--- src/rtl/hpu_pkg.sv ---
// Shared constants and helpers for the HPU control register block: channel FSM
// state encodings, register word offsets, version and reset defaults.
package hpu_pkg;

  // AXI-Lite slave channel states.
  typedef enum logic [2:0] {
    ST_INI = 3'd0,  // idle, all address/data channels ready
    ST_AW  = 3'd1,  // write address taken, waiting for write data
    ST_W   = 3'd2,  // write data taken, waiting for write address
    ST_AWW = 3'd3,  // both taken: register write, then hold BVALID
    ST_AR1 = 3'd4,  // read address taken, latch read data
    ST_AR2 = 3'd5   // hold RVALID until RREADY
  } axil_state_e;

  // Register word offsets (byte address bits [7:2]).
  localparam logic [5:0] OFF_CTRL     = 6'h00;
  localparam logic [5:0] OFF_STATUS   = 6'h01;
  localparam logic [5:0] OFF_ADDR_I   = 6'h02;
  localparam logic [5:0] OFF_ADDR_J   = 6'h03;
  localparam logic [5:0] OFF_SCRATCH  = 6'h04;
  localparam logic [5:0] OFF_ITEM_NUM = 6'h05;
  localparam logic [5:0] OFF_CORE_EN  = 6'h06;
  localparam logic [5:0] OFF_IRQ_EN   = 6'h07;
  localparam logic [5:0] OFF_IRQ_STAT = 6'h08;
  localparam logic [5:0] OFF_INFO     = 6'h09;
  localparam logic [5:0] OFF_CYCLES   = 6'h0A;

  localparam logic [7:0] HPU_VERSION = 8'h02;

  // Reset defaults of the loop-bound registers.
  localparam int RST_ADDR_I   = 7;
  localparam int RST_ADDR_J   = 2;
  localparam int RST_ITEM_NUM = 99;

  // Merge a 32-bit write into an existing value, byte lane by byte lane.
  function automatic logic [31:0] apply_strb(input logic [31:0] old_val,
                                             input logic [31:0] new_val,
                                             input logic [3:0]  strb);
    logic [31:0] res;
    for (int b = 0; b < 4; b++) begin
      res[8*b +: 8] = strb[b] ? new_val[8*b +: 8] : old_val[8*b +: 8];
    end
    return res;
  endfunction

endpackage

--- src/rtl/hpu_ctrl_regs_if.sv ---
// AXI-Lite bundle between the host bus and the HPU control registers.
interface hpu_ctrl_regs_if;
  logic [31:0] S_AXI_AWADDR;
  logic        S_AXI_AWVALID;
  logic        S_AXI_AWREADY;
  logic [31:0] S_AXI_WDATA;
  logic [3:0]  S_AXI_WSTRB;
  logic        S_AXI_WVALID;
  logic        S_AXI_WREADY;
  logic [1:0]  S_AXI_BRESP;
  logic        S_AXI_BVALID;
  logic        S_AXI_BREADY;
  logic [31:0] S_AXI_ARADDR;
  logic        S_AXI_ARVALID;
  logic        S_AXI_ARREADY;
  logic [31:0] S_AXI_RDATA;
  logic [1:0]  S_AXI_RRESP;
  logic        S_AXI_RVALID;
  logic        S_AXI_RREADY;

  modport master (
    output S_AXI_AWADDR, S_AXI_AWVALID, S_AXI_WDATA, S_AXI_WSTRB, S_AXI_WVALID,
           S_AXI_BREADY, S_AXI_ARADDR, S_AXI_ARVALID, S_AXI_RREADY,
    input  S_AXI_AWREADY, S_AXI_WREADY, S_AXI_BRESP, S_AXI_BVALID,
           S_AXI_ARREADY, S_AXI_RDATA, S_AXI_RRESP, S_AXI_RVALID
  );

  modport slave (
    input  S_AXI_AWADDR, S_AXI_AWVALID, S_AXI_WDATA, S_AXI_WSTRB, S_AXI_WVALID,
           S_AXI_BREADY, S_AXI_ARADDR, S_AXI_ARVALID, S_AXI_RREADY,
    output S_AXI_AWREADY, S_AXI_WREADY, S_AXI_BRESP, S_AXI_BVALID,
           S_AXI_ARREADY, S_AXI_RDATA, S_AXI_RRESP, S_AXI_RVALID
  );
endinterface

--- src/rtl/hpu_axil_fsm.sv ---
// AXI-Lite slave channel FSM: captures write address/data and read address,
// issues a one-cycle register write strobe on entry to AWW and latches read
// data in AR1 so RDATA stays stable while RVALID is held.
module hpu_axil_fsm
  import hpu_pkg::*;
(
  input  logic              S_AXI_ACLK,
  input  logic              S_AXI_ARESETN,
  hpu_ctrl_regs_if.slave    axi,
  input  logic [31:0]       rd_data,
  output logic              wr_en,
  output logic [5:0]        wr_off,
  output logic [31:0]       wr_data,
  output logic [3:0]        wr_strb,
  output logic [5:0]        rd_off
);

  axil_state_e state;
  logic [31:0] rdata_q;

  // Only the word offset is decoded; the remaining address bits are ignored.
  wire unused_addr_bits = ^{axi.S_AXI_AWADDR[31:8], axi.S_AXI_AWADDR[1:0],
                            axi.S_AXI_ARADDR[31:8], axi.S_AXI_ARADDR[1:0]};

  // Channel state, capture registers and the write strobe.
  // NOTE: sequential state uses non-blocking (<=) so every flop samples the
  // pre-edge value of the others, independent of statement order.
  always_ff @(posedge S_AXI_ACLK or negedge S_AXI_ARESETN) begin
    if (!S_AXI_ARESETN) begin
      state   <= ST_INI;
      wr_en   <= 1'b0;
      wr_off  <= '0;
      wr_data <= '0;
      wr_strb <= '0;
      rd_off  <= '0;
      rdata_q <= '0;
    end else begin
      wr_en <= 1'b0;
      case (state)
        ST_INI: begin
          if (axi.S_AXI_AWVALID && axi.S_AXI_WVALID) begin
            wr_off  <= axi.S_AXI_AWADDR[7:2];
            wr_data <= axi.S_AXI_WDATA;
            wr_strb <= axi.S_AXI_WSTRB;
            wr_en   <= 1'b1;
            state   <= ST_AWW;
          end else if (axi.S_AXI_AWVALID) begin
            wr_off <= axi.S_AXI_AWADDR[7:2];
            state  <= ST_AW;
          end else if (axi.S_AXI_WVALID) begin
            wr_data <= axi.S_AXI_WDATA;
            wr_strb <= axi.S_AXI_WSTRB;
            state   <= ST_W;
          end else if (axi.S_AXI_ARVALID) begin
            rd_off <= axi.S_AXI_ARADDR[7:2];
            state  <= ST_AR1;
          end
        end
        ST_AW: begin
          if (axi.S_AXI_WVALID) begin
            wr_data <= axi.S_AXI_WDATA;
            wr_strb <= axi.S_AXI_WSTRB;
            wr_en   <= 1'b1;
            state   <= ST_AWW;
          end
        end
        ST_W: begin
          if (axi.S_AXI_AWVALID) begin
            wr_off <= axi.S_AXI_AWADDR[7:2];
            wr_en  <= 1'b1;
            state  <= ST_AWW;
          end
        end
        ST_AWW: if (axi.S_AXI_BREADY) state <= ST_INI;
        ST_AR1: begin
          rdata_q <= rd_data;
          state   <= ST_AR2;
        end
        ST_AR2: if (axi.S_AXI_RREADY) state <= ST_INI;
        default: state <= ST_INI;
      endcase
    end
  end

  // Handshake outputs decode the state register only.
  assign axi.S_AXI_AWREADY = (state == ST_INI) || (state == ST_W);
  assign axi.S_AXI_WREADY  = (state == ST_INI) || (state == ST_AW);
  assign axi.S_AXI_ARREADY = (state == ST_INI);
  assign axi.S_AXI_BVALID  = (state == ST_AWW);
  assign axi.S_AXI_RVALID  = (state == ST_AR2);
  assign axi.S_AXI_BRESP   = 2'b00;
  assign axi.S_AXI_RRESP   = 2'b00;
  assign axi.S_AXI_RDATA   = rdata_q;

endmodule

--- src/rtl/hpu_ctrl_regs.sv ---
// HPU control/status register file behind an AXI-Lite slave: mode bits and
// loop bounds for the datapath, matw/run auto-clear, run cycle counter and a
// maskable level interrupt.
module hpu_ctrl_regs
  import hpu_pkg::*;
#(
  parameter int NCORE = 8,
  parameter int AW_I  = 20,
  parameter int IW    = 16
) (
  input  logic              S_AXI_ACLK,
  input  logic              S_AXI_ARESETN,
  hpu_ctrl_regs_if.slave    s_axi,
  input  logic [IW-1:0]     mat_a,
  input  logic              done_in,
  output logic              matw,
  output logic              run,
  output logic              last,
  output logic [AW_I-1:0]   addr_i,
  output logic [AW_I-1:0]   addr_j,
  output logic [IW-1:0]     item_num,
  output logic [NCORE-1:0]  core_en,
  output logic              irq
);

  logic        wr_en;
  logic [5:0]  wr_off;
  logic [31:0] wr_data;
  logic [3:0]  wr_strb;
  logic [5:0]  rd_off;
  logic [31:0] rd_data;

  logic [31:0] scratch;
  logic [1:0]  irq_en;
  logic [1:0]  irq_stat;   // {matw_done, done}
  logic [31:0] cycles;

  hpu_axil_fsm u_fsm (
    .S_AXI_ACLK    (S_AXI_ACLK),
    .S_AXI_ARESETN (S_AXI_ARESETN),
    .axi           (s_axi),
    .rd_data       (rd_data),
    .wr_en         (wr_en),
    .wr_off        (wr_off),
    .wr_data       (wr_data),
    .wr_strb       (wr_strb),
    .rd_off        (rd_off)
  );

  // Datapath completion events.
  logic matw_evt, done_evt, w1c_irq;
  assign matw_evt = matw && (mat_a == item_num);
  assign done_evt = done_in && run;
  assign w1c_irq  = wr_en && (wr_off == OFF_IRQ_STAT) && wr_strb[0];

  // Control and configuration registers; a bus write is applied after the
  // auto-clear so a simultaneous CTRL write wins.
  always_ff @(posedge S_AXI_ACLK or negedge S_AXI_ARESETN) begin
    if (!S_AXI_ARESETN) begin
      matw     <= 1'b0;
      run      <= 1'b0;
      last     <= 1'b0;
      addr_i   <= AW_I'(RST_ADDR_I);
      addr_j   <= AW_I'(RST_ADDR_J);
      item_num <= IW'(RST_ITEM_NUM);
      core_en  <= '1;
      scratch  <= '0;
      irq_en   <= '0;
      cycles   <= '0;
    end else begin
      if (matw_evt) matw <= 1'b0;
      if (done_evt) run  <= 1'b0;
      if (run && (cycles != '1)) cycles <= cycles + 32'd1;

      if (wr_en) begin
        case (wr_off)
          OFF_CTRL: begin
            if (wr_strb[0]) begin
              matw <= wr_data[0];
              run  <= wr_data[1];
              last <= wr_data[2];
              if (!run && wr_data[1]) cycles <= '0;
            end
          end
          OFF_ADDR_I:   addr_i   <= AW_I'(apply_strb(32'(addr_i), wr_data, wr_strb));
          OFF_ADDR_J:   addr_j   <= AW_I'(apply_strb(32'(addr_j), wr_data, wr_strb));
          OFF_SCRATCH:  scratch  <= apply_strb(scratch, wr_data, wr_strb);
          OFF_ITEM_NUM: item_num <= IW'(apply_strb(32'(item_num), wr_data, wr_strb));
          OFF_CORE_EN:  core_en  <= NCORE'(apply_strb(32'(core_en), wr_data, wr_strb));
          OFF_IRQ_EN:   if (wr_strb[0]) irq_en <= wr_data[1:0];
          default: ;
        endcase
      end
    end
  end

  // Sticky interrupt status (set beats W1C) and the registered interrupt line.
  always_ff @(posedge S_AXI_ACLK or negedge S_AXI_ARESETN) begin
    if (!S_AXI_ARESETN) begin
      irq_stat <= '0;
      irq      <= 1'b0;
    end else begin
      irq_stat <= (irq_stat & ~(w1c_irq ? wr_data[1:0] : 2'b00)) | {matw_evt, done_evt};
      irq      <= |(irq_stat & irq_en);
    end
  end

  // Read mux, sampled by the FSM in AR1.
  // NOTE: rd_data is given a default before the case so unmapped offsets
  // read as zero and no latch is inferred.
  always_comb begin
    rd_data = '0;
    case (rd_off)
      OFF_CTRL:     rd_data = {29'd0, last, run, matw};
      OFF_STATUS:   rd_data = {29'd0, irq_stat[1], irq_stat[0], run | matw};
      OFF_ADDR_I:   rd_data = 32'(addr_i);
      OFF_ADDR_J:   rd_data = 32'(addr_j);
      OFF_SCRATCH:  rd_data = scratch;
      OFF_ITEM_NUM: rd_data = 32'(item_num);
      OFF_CORE_EN:  rd_data = 32'(core_en);
      OFF_IRQ_EN:   rd_data = {30'd0, irq_en};
      OFF_IRQ_STAT: rd_data = {30'd0, irq_stat};
      OFF_INFO:     rd_data = {16'd0, 8'(NCORE), HPU_VERSION};
      OFF_CYCLES:   rd_data = cycles;
      default:      rd_data = '0;
    endcase
  end

endmodule

--- src/flat_wrapper.sv ---
// flat-port wrapper written by rule: the top's interface ports become plain ports
module hpu_ctrl_regs_flat import hpu_pkg::*;
#(
  parameter int NCORE = 8,
  parameter int AW_I  = 20,
  parameter int IW    = 16
)
  (S_AXI_ACLK, S_AXI_ARESETN, mat_a, done_in, matw, run, last, addr_i, addr_j, item_num, core_en, irq, s_axi_S_AXI_AWADDR, s_axi_S_AXI_AWVALID, s_axi_S_AXI_WDATA, s_axi_S_AXI_WSTRB, s_axi_S_AXI_WVALID, s_axi_S_AXI_BREADY, s_axi_S_AXI_ARADDR, s_axi_S_AXI_ARVALID, s_axi_S_AXI_RREADY, s_axi_S_AXI_AWREADY, s_axi_S_AXI_WREADY, s_axi_S_AXI_BRESP, s_axi_S_AXI_BVALID, s_axi_S_AXI_ARREADY, s_axi_S_AXI_RDATA, s_axi_S_AXI_RRESP, s_axi_S_AXI_RVALID);
  hpu_ctrl_regs_if s_axi_i ();
  input  logic S_AXI_ACLK;
  input  logic S_AXI_ARESETN;
  input  logic [IW-1:0] mat_a;
  input  logic done_in;
  output logic matw;
  output logic run;
  output logic last;
  output logic [AW_I-1:0] addr_i;
  output logic [AW_I-1:0] addr_j;
  output logic [IW-1:0] item_num;
  output logic [NCORE-1:0] core_en;
  output logic irq;
  input wire logic [$bits(s_axi_i.S_AXI_AWADDR)-1:0] s_axi_S_AXI_AWADDR;
  input wire logic [$bits(s_axi_i.S_AXI_AWVALID)-1:0] s_axi_S_AXI_AWVALID;
  input wire logic [$bits(s_axi_i.S_AXI_WDATA)-1:0] s_axi_S_AXI_WDATA;
  input wire logic [$bits(s_axi_i.S_AXI_WSTRB)-1:0] s_axi_S_AXI_WSTRB;
  input wire logic [$bits(s_axi_i.S_AXI_WVALID)-1:0] s_axi_S_AXI_WVALID;
  input wire logic [$bits(s_axi_i.S_AXI_BREADY)-1:0] s_axi_S_AXI_BREADY;
  input wire logic [$bits(s_axi_i.S_AXI_ARADDR)-1:0] s_axi_S_AXI_ARADDR;
  input wire logic [$bits(s_axi_i.S_AXI_ARVALID)-1:0] s_axi_S_AXI_ARVALID;
  input wire logic [$bits(s_axi_i.S_AXI_RREADY)-1:0] s_axi_S_AXI_RREADY;
  output wire logic [$bits(s_axi_i.S_AXI_AWREADY)-1:0] s_axi_S_AXI_AWREADY;
  output wire logic [$bits(s_axi_i.S_AXI_WREADY)-1:0] s_axi_S_AXI_WREADY;
  output wire logic [$bits(s_axi_i.S_AXI_BRESP)-1:0] s_axi_S_AXI_BRESP;
  output wire logic [$bits(s_axi_i.S_AXI_BVALID)-1:0] s_axi_S_AXI_BVALID;
  output wire logic [$bits(s_axi_i.S_AXI_ARREADY)-1:0] s_axi_S_AXI_ARREADY;
  output wire logic [$bits(s_axi_i.S_AXI_RDATA)-1:0] s_axi_S_AXI_RDATA;
  output wire logic [$bits(s_axi_i.S_AXI_RRESP)-1:0] s_axi_S_AXI_RRESP;
  output wire logic [$bits(s_axi_i.S_AXI_RVALID)-1:0] s_axi_S_AXI_RVALID;
  assign s_axi_i.S_AXI_AWADDR = s_axi_S_AXI_AWADDR;
  assign s_axi_i.S_AXI_AWVALID = s_axi_S_AXI_AWVALID;
  assign s_axi_i.S_AXI_WDATA = s_axi_S_AXI_WDATA;
  assign s_axi_i.S_AXI_WSTRB = s_axi_S_AXI_WSTRB;
  assign s_axi_i.S_AXI_WVALID = s_axi_S_AXI_WVALID;
  assign s_axi_i.S_AXI_BREADY = s_axi_S_AXI_BREADY;
  assign s_axi_i.S_AXI_ARADDR = s_axi_S_AXI_ARADDR;
  assign s_axi_i.S_AXI_ARVALID = s_axi_S_AXI_ARVALID;
  assign s_axi_i.S_AXI_RREADY = s_axi_S_AXI_RREADY;
  assign s_axi_S_AXI_AWREADY = s_axi_i.S_AXI_AWREADY;
  assign s_axi_S_AXI_WREADY = s_axi_i.S_AXI_WREADY;
  assign s_axi_S_AXI_BRESP = s_axi_i.S_AXI_BRESP;
  assign s_axi_S_AXI_BVALID = s_axi_i.S_AXI_BVALID;
  assign s_axi_S_AXI_ARREADY = s_axi_i.S_AXI_ARREADY;
  assign s_axi_S_AXI_RDATA = s_axi_i.S_AXI_RDATA;
  assign s_axi_S_AXI_RRESP = s_axi_i.S_AXI_RRESP;
  assign s_axi_S_AXI_RVALID = s_axi_i.S_AXI_RVALID;
  hpu_ctrl_regs #(.NCORE(NCORE), .AW_I(AW_I), .IW(IW)) u_core (.S_AXI_ACLK(S_AXI_ACLK), .S_AXI_ARESETN(S_AXI_ARESETN), .s_axi(s_axi_i), .mat_a(mat_a), .done_in(done_in), .matw(matw), .run(run), .last(last), .addr_i(addr_i), .addr_j(addr_j), .item_num(item_num), .core_en(core_en), .irq(irq));
endmodule
--- config.mk ---
export PLATFORM = ihp-sg13g2
export DESIGN_NAME = hpu_ctrl_regs_flat
export DESIGN_NICKNAME = d
export VERILOG_FILES = /design/src/rtl/hpu_pkg.sv /design/src/rtl/hpu_ctrl_regs_if.sv /design/src/rtl/hpu_axil_fsm.sv /design/src/rtl/hpu_ctrl_regs.sv /design/src/flat_wrapper.sv
export SDC_FILE = /design/constraint.sdc
export NUM_CORES = 1
export LEC_CHECK = 0
export BUFFER_PORTS_ARGS = -buffer_cell sg13g2_buf_4
export CAP_MARGIN = 10
export CORE_ASPECT_RATIO = 0.75
export CORE_MARGIN = 24
export CORE_UTILIZATION = 50
export DETAILED_ROUTE_END_ITERATION = 6
export PLACE_DENSITY = 0.86
export SLEW_MARGIN = 20
export SYNTH_ARGS = -nofsm -noshare
export SYNTH_HDL_FRONTEND = slang
export SYNTH_SLANG_ARGS = --single-unit
--- constraint.sdc ---
create_clock -name S_AXI_ACLK -period 1.5 [get_ports S_AXI_ACLK]
set_input_delay 0.3 -clock S_AXI_ACLK [delete_from_list [all_inputs] [get_ports S_AXI_ACLK]]
set_output_delay 0.3 -clock S_AXI_ACLK [all_outputs]
set_load 0.1 [all_outputs]
==> flow_metrics.env, run 1 <==
export IMPL_powerDensity_nw_per_um2=947
export IMPL_drt_pass1_iterations=4
export IMPL_num_fill_cells=1735
export IMPL_clk_latency_ns=0.30
export IMPL_crit_path_start="u_core.u_fsm.rd_off[3]$_DFFE_PN0P_"
export IMPL_drive_gt1_frac=0.217
export IMPL_cts_buffers=33
export IMPL_clock_skew_ns=0.0111
export IMPL_path_max_fanout=8
export IMPL_drt_wl_total_um=42400
export IMPL_maxUsedRoutingLayer="Metal5"
export IMPL_yosys_top_cells_count="dfrbpq_1 (220), mux2_1 (152), a21oi_1 (60)"
export IMPL_crit_path_start_kind="register"
export IMPL_tapCellCount=0
export IMPL_r2r_slack_ns=0.08
export IMPL_synth_most_common_cell="dfrbpq_1"
export IMPL_yosysWarningCount=1
export IMPL_ys_seq_area_frac=0.554
export IMPL_grt_max_degree=9
export IMPL_grt_antenna_before_repair=0
export IMPL_routed_wl_metal3_um=19700
export IMPL_areaGrowthSynthToFinish_pct=22.0
export IMPL_cts_tree="done"
export IMPL_critPathMaxStageDelay_ns=0.28
export IMPL_grt_overflow=0
export IMPL_post_route_min_period_ns=1.42
export IMPL_final_area_um2=23700
export IMPL_drt_iter0_drc=362
export IMPL_track_usage=0.0901
export IMPL_grt_pass1_wl_um=63900
export IMPL_rows=44
export IMPL_die_area_um2=60300
export IMPL_hold_path_class="input port to register"
export IMPL_port_buffers=176
export IMPL_cts_sinks=220
export IMPL_final_setup_viol_count=0
export IMPL_synth_largest_area_cell="dfrbpq_1"
export IMPL_r2r_start="u_core.u_fsm.rd_off[3]$_DFFE_PN0P_"
export IMPL_yosys_most_used_dff="dfrbpq_1"
export IMPL_critPathBufInv=2
export IMPL_gp_congestion=0.564
export IMPL_ant_nets=0
export IMPL_power_mw=22.5
export IMPL_synth_area_um2=19400
export IMPL_layout_setup_ws_ns=0.0792
export IMPL_cpMaxStageDelayCell="dfrbpq_1"
export IMPL_outcome="completed"
export IMPL_clock_root_buffer="buf_8"
export IMPL_path_delay_family="simple AND/OR/NAND/NOR gates"
export IMPL_place_area_um2=22300
export IMPL_diodes=0
export IMPL_place_ws_ns=0.0658
export IMPL_multiInputGateArea_um2=7580
export IMPL_coreArea_um2=37800
export IMPL_wl_metal2_um=21300
export IMPL_crit_required_ns=1.66
export IMPL_max_cap_violations=0
export IMPL_routed_via_count=8193
export IMPL_critPathArrivalTime_ns=1.59
export IMPL_ir_drop_mv=28.2
export IMPL_path_clk_slew_ns=0.03
export IMPL_tightest_slew_ns=0.385
export IMPL_yosys_register_bits=220
export IMPL_ctsHtreeMaxLevel=2
export IMPL_ys_top_cells_by_area="dfrbpq_1 (55%), mux2_1 (14%), a21oi_1 (2.8%)"
export IMPL_metal4_length_um=1280
export IMPL_setup_tns_ns=0
export IMPL_synthDominantCellAreaShare=0.554
export IMPL_hold_viol_final=0
export IMPL_min_period_over_period=0.947
export IMPL_fp_dieW_um=276
export IMPL_cts_resized=0
export IMPL_path_cells="nor2b_1 > and3_1 > buf_8 > buf_1 > a22oi_1 > a21oi_1"
export IMPL_via_per_inst=6.60
export IMPL_dp_hpwl_um=33900
export IMPL_syn_avg_cell_area_um2=20.2
export IMPL_crit_end="u_core.u_fsm.axi.S_AXI_RDATA[28]$_DFFE_PN0P_"
export IMPL_grt_pass1_vias=8568
export IMPL_start_util=0.514
export IMPL_crit_path_end_kind="register"
export IMPL_drc=0
export IMPL_relSlewSlack=0.847
export IMPL_synth_distinct_cells=40
export IMPL_cp_depth=6
export IMPL_seqCellArea_um2=10800
export IMPL_netlist_instances=963
export IMPL_fmax_mhz=704
export IMPL_worstRegToRegCells=6
export IMPL_nets=1366
export IMPL_drv_fanout=0
export IMPL_p_leak_nw=1080
export IMPL_dieHeight_um=219
export IMPL_detail_route_wl_per_cell_um=34.1
export IMPL_rsz0062_at_grt="false"
export IMPL_pin_count=233
export IMPL_slew_viol_final=0
export IMPL_worst_setup_path_type="register to register"
export IMPL_clockBufferDepth=3
export IMPL_reg2reg_to="u_core.u_fsm.axi.S_AXI_RDATA[28]$_DFFE_PN0P_"
==> through the flow <==
step            util  hold WS (ns)  std cells
2_1_floorplan      -         0.260        966
3_3_place_gp   0.589         0.274       1203
3_5_place_dp   0.589         0.284       1203
4_1_cts        0.626         0.169       1237
5_1_grt        0.627         0.164       1241
6_report       0.627         0.191       1241
==> routing by layer <==
metal / GRT usage / up-vias
Metal2: 0.214 / 3850
Metal5: 0 / -
Metal1: - / 4115
Metal4: 0.00114 / 6
Metal3: 0.152 / 222
==> layout make-up <==
class | count | share of cell area
clock buffers | 33 | 0.0585
repair buffers | 326 | 0.160
flip-flops and latches | 220 | 0.454
multi-input cells | 627 | 0.319
tie cells | 4 | 0.00122
clock inverters | 1 | 0.000459
inverters | 30 | 0.00688
==> state kept, by name, indices dropped and copies added, names as in the netlist, 2 cells and up <==
signal	cells
u_core.u_fsm.state	3
u_core.u_fsm.rd_off	6
u_core.addr_j	20
u_core.irq_stat	2
u_core.u_fsm.wr_off	6
u_core.core_en	8
u_core.u_fsm.axi.S_AXI_RDATA	32
u_core.scratch	32
u_core.cycles	32
u_core.addr_i	20
u_core.item_num	16
u_core.irq_en	2
u_core.u_fsm.wr_data	32
u_core.u_fsm.wr_strb	4
==> worst reg2reg max path, stage by stage (launching register included) <==
cell	delay, ns
dfrbpq_1	0.28
nor2b_1	0.17
and3_1	0.28
buf_8	0.14
buf_1	0.17
a22oi_1	0.12
a21oi_1	0.11
==> where the power goes <==
group	internal, mW	switching [mW]
clock	2.95	1.63
sequential	10.3	1.02
combinational	2.39	4.23
total	15.6	6.88
==> worst min-delay path by stage <==
| stage | from | to | slack (ns) | cells past startpoint |
|---|---|---|---|---|
| after detailed placement | u_core.addr_i[2]$_DFFE_PN1P_ | u_core.addr_i[2]$_DFFE_PN1P_ | 0.28 | 2 |
| after CTS | s_axi_S_AXI_WDATA[0] | u_core.u_fsm.wr_data[0]$_DFFE_PN0P_ | 0.17 | 2 |
| final | s_axi_S_AXI_WDATA[7] | u_core.u_fsm.wr_data[7]$_DFFE_PN0P_ | 0.19 | 2 |
| after floorplan | u_core.scratch[1]$_DFFE_PN0P_ | u_core.scratch[1]$_DFFE_PN0P_ | 0.26 | 2 |
| after global routing | s_axi_S_AXI_WDATA[8] | u_core.u_fsm.wr_data[8]$_DFFE_PN0P_ | 0.16 | 2 |
| after global placement | u_core.addr_i[2]$_DFFE_PN1P_ | u_core.addr_i[2]$_DFFE_PN1P_ | 0.27 | 2 |
==> layout by cell type (no fill, tap or decap), types with 18 or more instances in the layout <==
| cell | synthesis | final |
|---|---|---|
| inv_1 | 30 | 30 |
| dfrbpq_1 | 220 | 219 |
| nand2_1 | 46 | 46 |
| mux2_1 | 152 | 152 |
| buf_2 | 20 | 19 |
| nand3_1 | 20 | 20 |
| a22oi_1 | 39 | 39 |
| buf_1 | 43 | 121 |
| o21ai_1 | 53 | 53 |
| buf_16 | 2 | 28 |
| nor2_1 | 50 | 48 |
| nor2b_1 | 20 | 20 |
| and2_1 | 23 | 23 |
| buf_4 | 13 | 182 |
| nand2b_1 | 25 | 25 |
| a21o_1 | 18 | 18 |
| a21oi_1 | 60 | 60 |
==> what timing repair did <==
item,CTS,global route
hold buffers,0,0
setup buffers,0,4
setup endpoints to repair,0,7
endpoints found under the hold margin,0,0
==> kinds of logic (layout without fill, tap and decap cells) <==
family,Yosys count,in the layout,synth area share
buf+inv,115,390,0.0566
simple gates,268,268,0.131
compound gates,186,186,0.0982
mux,154,154,0.146
flops,220,220,0.554
xor+xnor,19,19,0.0142
other cells,1,4,0.000373
(Power assumes the default switching activity.)
==> inputs of run 2 (changes only) <==
GPL_ROUTABILITY_DRIVEN = 1   (was unset)
SYNTH_HIERARCHICAL = 1   (was unset)
==> flow_metrics.env, run 2 <==
export IMPL_clockBufferDepth=3
export IMPL_fp_dieW_um=274
export IMPL_outcome="completed"
export IMPL_ys_top_cells_by_area="dfrbpq_1 (56%), mux2_1 (16%), a22oi_1 (2.9%)"
export IMPL_start_util=0.510
export IMPL_yosys_top_cells_count="dfrbpq_1 (220), mux2_1 (168), nand2_1 (56)"
export IMPL_path_clk_slew_ns=0.03
export IMPL_clock_root_buffer="buf_8"
export IMPL_grt_max_degree=9
export IMPL_slew_viol_final=0
export IMPL_path_delay_family="simple AND/OR/NAND/NOR gates"
export IMPL_synthDominantCellAreaShare=0.562
export IMPL_netlist_instances=906
export IMPL_via_per_inst=6.60
export IMPL_clock_skew_ns=0.0107
export IMPL_syn_avg_cell_area_um2=21.2
export IMPL_dieHeight_um=218
export IMPL_routed_via_count=7861
export IMPL_coreArea_um2=37600
export IMPL_post_route_min_period_ns=1.42
export IMPL_track_usage=0.0901
export IMPL_path_max_fanout=6
export IMPL_die_area_um2=59600
export IMPL_ctsHtreeMaxLevel=2
export IMPL_drive_gt1_frac=0.230
export IMPL_synth_largest_area_cell="dfrbpq_1"
export IMPL_cts_buffers=33
export IMPL_fmax_mhz=704
export IMPL_drt_iter0_drc=389
export IMPL_nets=1316
export IMPL_tightest_slew_ns=0.506
export IMPL_port_buffers=176
export IMPL_ir_drop_mv=11.5
export IMPL_drv_fanout=0
export IMPL_num_fill_cells=1728
export IMPL_crit_path_end_kind="register"
export IMPL_p_leak_nw=1080
export IMPL_worst_setup_path_type="register to register"
export IMPL_pin_count=233
export IMPL_hold_viol_final=0
export IMPL_yosysWarningCount=5
export IMPL_yosys_register_bits=220
export IMPL_grt_antenna_before_repair=0
export IMPL_synth_most_common_cell="dfrbpq_1"
export IMPL_areaGrowthSynthToFinish_pct=22.3
export IMPL_detail_route_wl_per_cell_um=35.3
export IMPL_critPathBufInv=2
export IMPL_hold_path_class="input port to register"
export IMPL_grt_pass1_vias=8277
export IMPL_ys_seq_area_frac=0.562
export IMPL_stdcell_count=1191
export IMPL_min_period_over_period=0.947
export IMPL_max_cap_violations=0
export IMPL_final_setup_viol_count=0
export IMPL_critPathMaxStageDelay_ns=0.25
export IMPL_drt_wl_total_um=42000
export IMPL_path_cells="nand3_1 > nor4_2 > buf_2 > nand3_1 > buf_1 > or3_1 > a21oi_1"
export IMPL_cts_tree="done"
export IMPL_drt_pass1_iterations=5
export IMPL_diodes=0
export IMPL_gp_congestion=0.555
export IMPL_cts_sinks=220
export IMPL_rows=44
export IMPL_yosys_most_used_dff="dfrbpq_1"
export IMPL_tapCellCount=0
export IMPL_drc=0
export IMPL_final_common_cell="dfrbpq_1"
export IMPL_grt_overflow=0
export IMPL_synth_distinct_cells=42
export IMPL_critPathArrivalTime_ns=1.58
export IMPL_dp_hpwl_um=33400
export IMPL_crit_path_start_kind="register"
export IMPL_cp_common_cell="nand3_1"
export IMPL_grt_pass1_wl_um=62600
export IMPL_hold_buffers=0
export IMPL_relSlewSlack=0.798
export IMPL_ant_nets=0
export IMPL_clk_latency_ns=0.30
export IMPL_dp_cells=1155
export IMPL_final_cell_mix="dfrbpq_1 (220), buf_4 (177), mux2_1 (168)"
export IMPL_fin_util=0.623
export IMPL_cpMaxStageDelayCell="dfrbpq_1"
export IMPL_powerDensity_nw_per_um2=917
export IMPL_crit_required_ns=1.66
export IMPL_synth_area_um2=19200
run 2: changes by cell type after synthesis, sizes merged, moves of 5 or more:
cell | previous run | this run
buf | 85 | 67
nor2 | 53 | 35
nor2b | 20 | 10
nor4 | 6 | 11
or3 | 13 | 20
nand2 | 47 | 58
a22oi | 39 | 51
nand3 | 20 | 26
a21oi | 69 | 32
a21o | 18 | 5
mux2 | 152 | 171
and2 | 23 | 11
inv | 30 | 44
nand2b | 26 | 13
run 2: timing repair:
| item | CTS | global route |
|---|---|---|
| setup endpoints to repair | 0 | 23 |
| resized for setup | 0 | 4 |
| setup buffers | 0 | 2 |
run 2: worst paths after layout:
kind	end	cells after the start	slack [ns]	from
setup / recovery	u_core/cycles[22]$_DFF_PN0_	7	0.08	u_core/cycles[7]$_DFF_PN0_
hold / removal	u_core/u_fsm/wr_data[2]$_DFFE_PN0P_	2	0.19	s_axi_S_AXI_WDATA[2]
setup reg to reg	u_core/cycles[22]$_DFF_PN0_	7	0.08	u_core/cycles[7]$_DFF_PN0_
hold reg to reg	u_core/core_en[1]$_DFFE_PN1P_	2	0.31	u_core/core_en[1]$_DFFE_PN1P_
max in group asynchronous	u_core/u_fsm/wr_off[3]$_DFFE_PN0P_	4	0.74	S_AXI_ARESETN
min in group asynchronous	u_core/cycles[4]$_DFF_PN0_	2	0.35	S_AXI_ARESETN
run 2: layout make-up:
cell class	count	area (um^2)	share of cell area
flip-flops and latches	220	10800	0.460
multi-input cells	574	7190	0.307
repair buffers	315	3800	0.162
clock buffers	33	1390	0.0592
inverters	44	241	0.0103
tie cells	4	29.0	0.00124
clock inverters	1	10.9	0.000464
run 2: cell families (layout without fill, tap and decap cells):
logic type | after synthesis | in the layout | synth area share
DFF | 220 | 220 | 0.562
muxes | 171 | 171 | 0.162
and+or+nand+nor | 238 | 238 | 0.121
xor gates and xnor gates | 23 | 23 | 0.0174
AOI/OAI and AO/OA | 142 | 142 | 0.0749
buffers and inverters | 111 | 393 | 0.0623
other | 1 | 4 | 0.000379
run 2: power by group:
part           switching [mW]  internal [mW]
registers                1.05           10.1
logic                    3.61           2.13
clock network            1.62           2.95
run 2: stage by stage:
step                      cell area, um^2  worst slack [ns]  power [mW]  setup TNS [ns]  hold WS [ns]
final                               23400            0.0797        21.5               0         0.189
after global routing                23400           -0.0174        22.1         -0.0314         0.165
after CTS                           23400            0.0299        21.5               0         0.173
after detailed placement            22000            0.0551        16.9               0         0.296
after global placement              22000             0.100        16.8               0         0.292
after floorplan                     19200            0.0291        15.0               0         0.272
run 2: routing by layer:
metal / routed length (um) / global-route usage / share of wire
Metal2: 20800 / 0.213 / 0.49
Metal4: 1500 / 0.00194 / 0.036
Metal5: 0 / 0 / 0
Metal3: 19700 / 0.152 / 0.47
